[src/rtl/fetch_stage.sv]
// MIPS instruction fetch stage: PC, imem request/ready handshake, IF/ID
// pipeline register with a one-entry skid buffer, and branch redirect/flush.
module fetch_stage #(
  parameter logic [31:0] RESET_PC = 32'h0000_0000
) (
  input  logic        clk,
  input  logic        rst_n,
  output logic        imem_req,
  output logic [31:0] imem_addr,
  input  logic        imem_ready,
  input  logic [31:0] imem_rdata,
  input  logic        stall,
  input  logic        branch_taken,
  input  logic [31:0] branch_target,
  output logic        instr_valid,
  output logic [31:0] instr,
  output logic [31:0] pc_plus4,
  output logic [5:0]  opcode,
  output logic [4:0]  rs,
  output logic [4:0]  rt,
  output logic [4:0]  rd,
  output logic [5:0]  funct,
  output logic [15:0] imm
);

  typedef enum logic [1:0] {
    S_IDLE  = 2'd0,
    S_FETCH = 2'd1,
    S_HOLD  = 2'd2
  } state_e;

  state_e      state_q, state_d;
  logic        req_q, req_d;
  logic [31:0] pc_q, pc_d;
  logic        valid_q, valid_d;
  logic [31:0] instr_q, instr_d;
  logic [31:0] pc4_q, pc4_d;
  logic [31:0] skid_instr_q, skid_instr_d;
  logic [31:0] skid_pc4_q, skid_pc4_d;

  logic        accept;
  logic        redirect;
  logic [31:0] pc_inc;
  logic [31:0] tgt_aligned;

  // Decode can take a word when it is not stalled or IF/ID is empty
  assign accept      = !stall || !valid_q;
  // Branches only flush once fetching has started; in IDLE they just move the PC
  assign redirect    = branch_taken && (state_q != S_IDLE);
  assign pc_inc      = pc_q + 32'd4;
  assign tgt_aligned = {branch_target[31:2], 2'b00};

  // State register
  always_ff @(posedge clk or negedge rst_n) begin
    if (!rst_n) begin
      state_q <= S_IDLE;
    end else begin
      state_q <= state_d;
    end
  end

  // Next-state logic; redirect always returns to FETCH
  always_comb begin
    state_d = state_q;
    unique case (state_q)
      S_IDLE: begin
        state_d = S_FETCH;
      end
      S_FETCH: begin
        if (redirect) begin
          state_d = S_FETCH;
        end else if (imem_ready && !accept) begin
          state_d = S_HOLD;
        end
      end
      S_HOLD: begin
        if (redirect || !stall) begin
          state_d = S_FETCH;
        end
      end
      default: begin
        state_d = S_IDLE;
      end
    endcase
  end

  // Output logic: request is registered and follows the state being entered
  always_comb begin
    req_d = (state_d == S_FETCH);
  end

  // Request register; drops asynchronously on reset to abandon a fetch
  always_ff @(posedge clk or negedge rst_n) begin
    if (!rst_n) begin
      req_q <= 1'b0;
    end else begin
      req_q <= req_d;
    end
  end

  // Datapath next-state: PC, IF/ID and skid updates per state
  always_comb begin
    pc_d         = pc_q;
    valid_d      = valid_q;
    instr_d      = instr_q;
    pc4_d        = pc4_q;
    skid_instr_d = skid_instr_q;
    skid_pc4_d   = skid_pc4_q;
    unique case (state_q)
      S_IDLE: begin
        if (branch_taken) begin
          pc_d = tgt_aligned;
        end
      end
      S_FETCH: begin
        if (branch_taken) begin
          pc_d         = tgt_aligned;
          valid_d      = 1'b0;
          instr_d      = '0;
          pc4_d        = '0;
          skid_instr_d = '0;
          skid_pc4_d   = '0;
        end else if (imem_ready) begin
          pc_d = pc_inc;
          if (accept) begin
            instr_d = imem_rdata;
            pc4_d   = pc_inc;
            valid_d = 1'b1;
          end else begin
            skid_instr_d = imem_rdata;
            skid_pc4_d   = pc_inc;
          end
        end else if (!stall) begin
          // Decode consumed the word this cycle and nothing replaces it
          valid_d = 1'b0;
        end
      end
      S_HOLD: begin
        if (branch_taken) begin
          pc_d         = tgt_aligned;
          valid_d      = 1'b0;
          instr_d      = '0;
          pc4_d        = '0;
          skid_instr_d = '0;
          skid_pc4_d   = '0;
        end else if (!stall) begin
          instr_d = skid_instr_q;
          pc4_d   = skid_pc4_q;
          valid_d = 1'b1;
        end
      end
      default: begin
        pc_d = pc_q;
      end
    endcase
  end

  // Datapath registers
  always_ff @(posedge clk or negedge rst_n) begin
    if (!rst_n) begin
      pc_q         <= RESET_PC;
      valid_q      <= 1'b0;
      instr_q      <= '0;
      pc4_q        <= '0;
      skid_instr_q <= '0;
      skid_pc4_q   <= '0;
    end else begin
      pc_q         <= pc_d;
      valid_q      <= valid_d;
      instr_q      <= instr_d;
      pc4_q        <= pc4_d;
      skid_instr_q <= skid_instr_d;
      skid_pc4_q   <= skid_pc4_d;
    end
  end

  assign imem_req    = req_q;
  assign imem_addr   = pc_q;
  assign instr_valid = valid_q;
  assign instr       = instr_q;
  assign pc_plus4    = pc4_q;

  assign opcode = instr_q[31:26];
  assign rs     = instr_q[25:21];
  assign rt     = instr_q[20:16];
  assign rd     = instr_q[15:11];
  assign funct  = instr_q[5:0];
  assign imm    = instr_q[15:0];

endmodule

[config.mk]
export PLATFORM = ihp-sg13g2
export DESIGN_NAME = fetch_stage
export DESIGN_NICKNAME = d
export VERILOG_FILES = /design/src/rtl/fetch_stage.sv
export SDC_FILE = /design/constraint.sdc
export NUM_CORES = 1
export LEC_CHECK = 0
export ABC_CLOCK_PERIOD_IN_PS = 3600
export BUFFER_PORTS_ARGS = -buffer_cell sg13g2_buf_2
export CAP_MARGIN = 20
export CORE_ASPECT_RATIO = 0.8
export CORE_MARGIN = 22
export CORE_UTILIZATION = 38
export DETAILED_ROUTE_END_ITERATION = 8
export PLACE_DENSITY = 0.69
export SLEW_MARGIN = 30
export SYNTH_ARGS = -nofsm -noshare
export SYNTH_HDL_FRONTEND = slang
export SYNTH_SLANG_ARGS = --single-unit
export TNS_END_PERCENT = 5
[constraint.sdc]
create_clock -name clk -period 3.6 [get_ports clk]
set_input_delay 0.72 -clock clk [delete_from_list [all_inputs] [get_ports clk]]
set_output_delay 0.72 -clock clk [all_outputs]
set_load 0.005 [all_outputs]
==> results_dict.tcl, run 1 <==
set metrics [dict create \
    post-route-min-period_ps 2160 \
    clock_latency_ps 370 \
    cts_buffers 49 \
    yosysTopAreaCell "dfrbpq_1" \
    dr.pass1.iters 4 \
    finalCritPeriodShare 0.600 \
    critical_path.max_stage_delay_ps 480 \
    synthTopCellsByArea "dfrbpq_1 51%, o21ai_1 8.9%, nand2_1 8.2%" \
    syn_area_sq_um 15100 \
    nNetsFinal 1266 \
    clock-sinks 157 \
    r2r_cells 6 \
    grt-ovfl-total 0 \
    crit_path_start_kind "register" \
    required_ps 3840 \
    grt_setup_unrepaired "no" \
    worstMarginPinSlew_ps 513 \
    cts_setup_buffers 0 \
    drv_slew 0 \
    dieArea_sq_um 59200 \
    htree_levels 5 \
    fin_area_sq_um 18200 \
    dp_cells 1146 \
    drt_iter0_drc 369 \
    dieHeight_um 222 \
    ctsLongestPathBuffers 3 \
    layout_common_cells "204 x buf_2, 171 x nand2_1, 157 x dfrbpq_1" \
    row_count 46 \
    start_util 0.389 \
    min_path_cells 2 \
    cts_root_buf "buf_8" \
    status "finished, violations left" \
    hpwl_mm 28.3 \
    finalSetupViolations 0 \
    cap_violations 0 \
    synthesis.instances 963 \
    wl_mm 35.7 \
    powerDensity_nw_per_um2 303 \
    min_path_type "reg -> reg" \
    pre_cts_ws_ps 1370 \
    wl_per_cell_um 29.8 \
    grt_start_max_net_pins 17 \
    drv_fanout 1 \
    drive_gt1_frac 0.220 \
    routed_via_density 6.10 \
    p_total_mw 5.52 \
    path_cells "nand4_1, or4_1, buf_1, nor4_2, xnor2_1, o21ai_1" \
    synth-seq-area-share 0.511 \
    fin_setup_tns_ps 0 \
    dieWidth_um 267 \
    arrival_ps 2400 \
    worstSetupPathType "reg -> reg" \
    drc 0 \
    gp_congestion 0.581 \
    fp.coreArea_sq_um 38600 \
    finClkSkew_ps 6.71 \
    vdd_drop_max_mv 11.4 \
    grt_pass1_vias 7545 \
    holdWs_ps 279 \
    p_leak_nw 1390 \
    crit_path_max_fanout 8 \
    antenna_found_initial 0 \
    tap-cell-count 0 \
    mostFrequentLayoutCell "buf_2" \
    cts_tree "built" \
    critPathCaptureType "register" \
    fin_ws_ps 1440 \
    postCtsHoldBufs 0 \
    relSlewSlack 0.795 \
    yosys_warnings 1 \
    grt_pass1_wl_mm 53.6 \
    port_buffers 203 \
    yosysTopAreaCellShare 0.511 \
    ios 210 \
    cts_resized 0 \
    avgSynthCellArea_sq_um 15.6 \
    max_freq_ghz 0.463 \
    post_dp_cell_area_sq_um 16700 \
    grt_usage 0.0785 \
    ys_types 31 \
    final-hold-violation-count 0 \
    final_core_util 0.471 \
    layout.cells.non_filler 1198 \
    violations "fanout limit" \
    yosys_register_bits 157 \
    num_antenna_cells 0 \
    area_growth_pct 21.0 \
    ant_nets 0 \
    path_clk_slew_ps 30 \
    vias 7302 \
    slowest_stage "nand4_1" \
]
-- path summary, 6_finish.rpt --
kind                               start                to  slack (ps)
max in group asynchronous          rst_n     imem_addr[20]        2170
setup reg to reg           imem_addr[11]      pc_plus4[28]        1440
hold / removal               pc_plus4[7]       pc_plus4[7]         280
min in group asynchronous          rst_n  skid_instr_q[25]         610
setup / recovery           imem_addr[11]      pc_plus4[28]        1440
hold reg to reg              pc_plus4[7]       pc_plus4[7]         280
-- state kept, by name, summed over array words and instances, names as in the netlist --
signal,count
skid_instr_q,32
instr_valid,1
pc_plus4,30
imem_addr,30
instr,32
state_q,2
skid_pc4_q,30
-- cell type report --
type                            instances  area, sq um
Clock buffer                           49         1500
Clock inverter                          3         16.3
Fill cell                            2312        20400
Inverter                               40          218
Multi-Input combinational cell        625         6050
Sequential cell                       157         7690
Tie cell                                4         29.0
Timing Repair Buffer                  320         2700
-- critical path, delay by kind of cell, from the launching register on --
kind | cells | cell delay, ps
AND/OR/NAND/NOR | 3 | 1180
XOR/XNOR | 1 | 300
flip-flops | 1 | 250
buffers and inverters | 1 | 200
AO/OA/AOI/OAI | 1 | 100
-- cell families (layout without fill, tap and decap cells) --
kind of cell           count (synthesis)  in the layout  synth area share
AND/OR/NAND/NOR                      321            321             0.184
other                                  1              4          0.000482
AO/OA/AOI/OAI                        254            254             0.164
XOR/XNOR                              25             25            0.0241
buffers and inverters                180            412            0.0868
flip-flops                           157            157             0.511
multiplexers                          25             25            0.0301
-- cell usage after synthesis --
| cell | number |
|---|---|
| nand2_1 | 171 |
| dfrbpq_1 | 157 |
| o21ai_1 | 147 |
| buf_1 | 121 |
| a22oi_1 | 61 |
| inv_1 | 40 |
| a21oi_1 | 33 |
| nor2_1 | 33 |
| nand3_1 | 29 |
| mux2_1 | 25 |
| nand4_1 | 17 |
| xnor2_1 | 16 |
| nor3_1 | 13 |
| a21o_1 | 12 |
| buf_2 | 12 |
| nor4_1 | 10 |
| nand2b_1 | 9 |
| xor2_1 | 9 |
| and2_1 | 7 |
| buf_4 | 7 |
| nor4_2 | 7 |
| nor2b_1 | 5 |
| and3_1 | 4 |
| nand3b_1 | 4 |
| or4_1 | 4 |
| and4_1 | 3 |
| nor3_2 | 2 |
| or2_1 | 2 |
| a221oi_1 | 1 |
| or3_1 | 1 |
| tielo | 1 |
-- layer usage --
| layer | vias up | wire (um) | track usage |
|---|---|---|---|
| Metal3 | 116 | 17400 | 0.137 |
| Metal5 | - | 46 | 0 |
| Metal4 | 7 | 490 | 0 |
| Metal1 | 3840 | - | - |
| Metal2 | 3339 | 17800 | 0.181 |
-- where the power goes --
part           total [mW]  switching, mW  internal [mW]
sequential           2.87          0.148           2.72
combinational       0.730          0.409          0.320
clock                1.92          0.601           1.32
No activity file was read; power rests on OpenSTA's default activity.
==> run 2, diff against run 1 <==
ABC_CLOCK_PERIOD_IN_PS = 1900   (was 3600)
PLACE_DENSITY = 0.71   (was 0.69)
clock period = 1.9 ns   (was 3.6 ns; I/O delays follow)
==> run 2 against run 1 <==
Net effect: the run still ends with fanout limit unresolved; via count rose by 2.8%; clock-buffer cell count stayed put; combinational power is 100% higher; clock power grew 89%; largest power group unchanged.
==> results_dict.tcl, run 2 (synthesis gave the netlist of run 1 again) <==
set metrics [dict create \
    status "finished, violations left" \
    violations "fanout limit" \
    fin_area_sq_um 18700 \
    port_buffers 203 \
    vias 7509 \
    groute.layer.metal3.usage 0.136 \
    cts_setup_buffers 0 \
    worstSetupPathType "reg -> reg" \
    ios 210 \
    cts_root_buf "buf_8" \
    grt_setup_unrepaired "no" \
    path_buf_inv 2 \
    p_total_mw 10.5 \
    wl_mm 36.4 \
    grt_start_max_net_pins 17 \
    tap-cell-count 0 \
    dieWidth_um 267 \
    crit_family "simple AND/OR/NAND/NOR gates" \
    postCtsHoldBufs 0 \
    critical_path.max_stage_delay_ps 360 \
    mostFrequentLayoutCell "buf_2" \
    cap_violations 0 \
    dieHeight_um 222 \
    post-route-min-period_ps 1690 \
    fill_cells 2288 \
    ctsLongestPathBuffers 3 \
    drive_gt1_frac 0.244 \
    r2r_cells 7 \
    max_freq_ghz 0.592 \
    final-hold-violation-count 0 \
    finalSetupViolations 0 \
    row_count 46 \
    post_dp_cell_area_sq_um 17200 \
    cts_tree "built" \
    clock-sinks 157 \
    area_growth_pct 24.2 \
    fin_setup_tns_ps 0 \
    powerDensity_nw_per_um2 563 \
    grt_usage 0.0796 \
    worstMarginPinSlew_ps 393 \
    dp_cells 1182 \
    path_cells "nand4_1, buf_1, or4_1, buf_1, nor3_2, xnor2_1, o21ai_1" \
    final_core_util 0.484 \
    drv_fanout 1 \
    vdd_drop_max_mv 5.90 \
    critPathCaptureType "register" \
    required_ps 2140 \
    rrSetupSlack_ps 210 \
    start_util 0.389 \
    gp_congestion 0.588 \
    routed_via_density 6.09 \
    grt_pass1_vias 7657 \
    grt-ovfl-total 0 \
    arrival_ps 1930 \
    grt_pass1_wl_mm 54.4 \
    pre_cts_ws_ps 222 \
    crit_cells 7 \
    min_path_type "in -> reg" \
    slowest_stage "or4_1" \
    hpwl_mm 28.9 \
    fp.coreArea_sq_um 38600 \
    crit_path_max_fanout 7 \
    ant_nets 0 \
    busiest_layer "Metal2" \
    finClkSkew_ps 8.19 \
    cts_buffers 49 \
    finalCritPeriodShare 0.889 \
    p_leak_nw 1360 \
    cp_common_cell "buf_1" \
    nNetsFinal 1302 \
    drv_slew 0 \
    dr.pass1.iters 4 \
    cts_resized 0 \
    holdWs_ps 183 \
    wl_per_cell_um 29.5 \
    clock_latency_ps 370 \
    layout_common_cells "228 x buf_2, 171 x nand2_1, 157 x dfrbpq_1" \
    layout.cells.non_filler 1234 \
    drt_iter0_drc 423 \
    min_path_cells 3 \
    path_clk_slew_ps 30 \
    use_metal2 0.187 \
    crit_path_start_kind "register" \
    htree_levels 5 \
    antenna_found_initial 0 \
    grtUsagemetal4 0.00150 \
    relSlewSlack 0.843 \
    drc 0 \
    num_antenna_cells 0 \
    fin_ws_ps 211 \
    dieArea_sq_um 59200 \
]
-- run 2: changes by cell type in the layout (fill, tap and decap cells not counted) --
cell,change
buf_1,-2
buf_8,+9
buf_4,+5
buf_2,+24
-- run 2: report_power, final --
part           internal [mW]  switching (mW)  total, mW
Combinational          0.670           0.818       1.49
Clock                   2.50            1.13       3.63
Sequential              5.15           0.264       5.41
Total                   8.32            2.21       10.5
-- run 2: layer usage --
| metal | vias to the layer above | wire (um) | share of wire |
|---|---|---|---|
| Metal1 | 3907 | - | - |
| Metal2 | 3434 | 18200 | 0.50 |
| Metal3 | 166 | 17300 | 0.47 |
| Metal4 | 2 | 953 | 0.026 |
| Metal5 | - | 3 | 0.000082 |
-- run 2: final timing paths --
| path | start | endpoint |
|---|---|---|
| min reg2reg | pc_plus4[5] | pc_plus4[5] |
| max | imem_addr[4] | pc_plus4[24] |
| max in group asynchronous | rst_n | skid_pc4_q[11] |
| min in group asynchronous | rst_n | instr_valid |
| max reg2reg | imem_addr[4] | pc_plus4[24] |
| min | imem_rdata[4] | skid_instr_q[4] |
-- run 2: area by class of cell --
class                      instances  area, sq um  share of cell area
sequential                       157         7690               0.411
tie                                4         29.0             0.00155
clock buffer                      49         1500              0.0805
clock inverter                     3         16.3            0.000874
inverter                          40          218              0.0116
timing repair buffer             356         3190               0.171
multi-input combinational        625         6050               0.323
-- run 2: worst min-delay path: stages --
cell and delay [ps]:
buf_2 60, nand2_1 30, o21ai_1 40
==> run 3, diff against run 2 <==
ABC_CLOCK_PERIOD_IN_PS = 1500   (was 1900)
clock period = 1.5 ns   (was 1.9 ns; I/O delays follow)
==> run 3 against run 2 <==
Net effect: the flow still finishes with violations (fanout limit); core utilization rose by 1.1 points; first-iteration DRC count fell by 1.9%; routed wire length is 0.75% higher.
==> results_dict.tcl, run 3 (synthesis gave the netlist of run 1 again) <==
set metrics [dict create \
    status "finished, violations left" \
    violations "fanout limit" \
    clock-sinks 157 \
    htree_levels 5 \
    grt-ovfl-total 0 \
    finalSetupViolations 0 \
    drt_iter0_drc 415 \
    post-route-min-period_ps 1420 \
    worstSetupPathType "reg -> reg" \
    drive_gt1_frac 0.242 \
    port_buffers 203 \
    slowest_stage "xnor2_1" \
    worstMarginPinSlew_ps 301 \
    ios 210 \
    ctsLongestPathBuffers 3 \
    vias 7729 \
    fill_cells 2254 \
    drv_fanout 1 \
    cap_violations 0 \
    final_core_util 0.494 \
    crit_path_max_fanout 6 \
    num_antenna_cells 0 \
    p_leak_nw 1340 \
    p_sw_frac 0.211 \
    max_freq_ghz 0.704 \
    hpwl_mm 29.4 \
    crit_path_start_kind "register" \
    grt_usage 0.0804 \
    area_growth_pct 26.9 \
    drv_slew 0 \
    clock_latency_ps 370 \
    grt_pass1_wl_mm 55.2 \
    critPathCaptureType "register" \
    fin_setup_tns_ps 0 \
    tap-cell-count 0 \
    dieWidth_um 267 \
    ant_nets 0 \
    powerDensity_nw_per_um2 702 \
    nNetsFinal 1355 \
    relSlewSlack 0.880 \
    regArea_sq_um 7690 \
    cts_buffers 49 \
    internal_power_mw 10.6 \
    mostFrequentLayoutCell "buf_2" \
    grt_start_max_net_pins 17 \
    fin_area_sq_um 19100 \
    wl_per_cell_um 28.5 \
    pwr-share-comb 0.149 \
    dr.pass1.iters 5 \
    pwr-share-clk 0.343 \
    min_path_type "in -> reg" \
    holdWs_ps 109 \
    layout_common_cells "233 x buf_2, 171 x nand2_1, 158 x buf_1" \
    cts_root_buf "buf_8" \
    fp.coreArea_sq_um 38600 \
    grt_setup_unrepaired "yes" \
    antenna_found_initial 0 \
    drc 0 \
    p_sw_mw 2.83 \
    seqPwrFrac 0.508 \
    finClkSkew_ps 11.9 \
    finalCritPeriodShare 0.947 \
    gp_congestion 0.590 \
    critical_path.max_stage_delay_ps 270 \
    grt_pass1_vias 7919 \
    layout.cells.non_filler 1287 \
    path_clk_slew_ps 30 \
    dieArea_sq_um 59200 \
    row_count 46 \
    dp_cells 1227 \
    routed_via_density 6.01 \
    final-hold-violation-count 0 \
    dieHeight_um 222 \
    arrival_ps 1660 \
    multi_input_area_sq_um 6050 \
    path_cells "nand4_1, buf_1, or4_1, buf_4, nor4_2, xnor2_1, o21ai_1" \
    post_dp_cell_area_sq_um 17500 \
    start_util 0.389 \
    required_ps 1740 \
    wl_mm 36.7 \
    cts_tree "built" \
    vdd_drop_max_mv 18.1 \
]
==> run 3: layout make-up <==
| type | count | share of cell area |
|---|---|---|
| repair buffers | 409 | 0.188 |
| clock buffers | 49 | 0.0787 |
| flip-flops and latches | 157 | 0.403 |
| tie cells | 4 | 0.00152 |
| multi-input cells | 625 | 0.317 |
| inverters | 40 | 0.0114 |
| clock inverters | 3 | 0.000855 |
==> run 3: critical path: cells and delay by family (launching register included) <==
| family | cells | cell delay [ps] |
|---|---|---|
| buf+inv | 2 | 220 |
| simple gates | 3 | 520 |
| xor+xnor | 1 | 270 |
| flops | 1 | 180 |
| compound gates | 1 | 100 |
==> run 3: layer usage <==
metal / up-vias / wire [um] / GRT usage
Metal3: 156 / 17700 / 0.139
Metal4: 0 / 967 / 0.00187
Metal5: - / 0 / 0
Metal2: 3548 / 18000 / 0.186
Metal1: 4025 / - / -
==> run 3: final timing paths <==
path / startpoint / end / slack, ps / depth (start not counted)
worst max-delay path: imem_addr[5] / pc_plus4[30] / 80 / 7
worst min-delay path: imem_rdata[26] / skid_instr_q[26] / 110 / 3
worst max register to register: imem_addr[5] / pc_plus4[30] / 80 / 7
worst min register to register: pc_plus4[5] / pc_plus4[5] / 280 / 2
max in group asynchronous: rst_n / pc_plus4[20] / 770 / 3
min in group asynchronous: rst_n / imem_addr[3] / 190 / 1
==> run 3: repair_timing <==
item                                    4_1_cts  5_1_grt
gates resized for setup                       0        8
setup buffers                                 0        8
endpoints found under the setup margin        0       33
hold buffers                                  0        0
==> run 3: metrics by stage <==
| step | worst slack [ps] | total power, mW |
|---|---|---|
| after floorplan | 98.3 | 7.82 |
| after global placement | 37.4 | 8.80 |
| after detailed placement | 19.3 | 8.86 |
| after CTS | 10.0 | 13.5 |
| after global routing | -25.5 | 13.9 |
| final | 78.8 | 13.4 |
==> run 3: power by group through the flow <==
stage                     clock [mW]  sequential [mW]  combinational, mW
after global placement             0             6.84               1.96
final                           4.60             6.81               1.99
after detailed placement           0             6.85               2.00
after CTS                       4.63             6.82               2.01
after global routing            4.84             6.87               2.23
after floorplan                    0             6.78               1.03
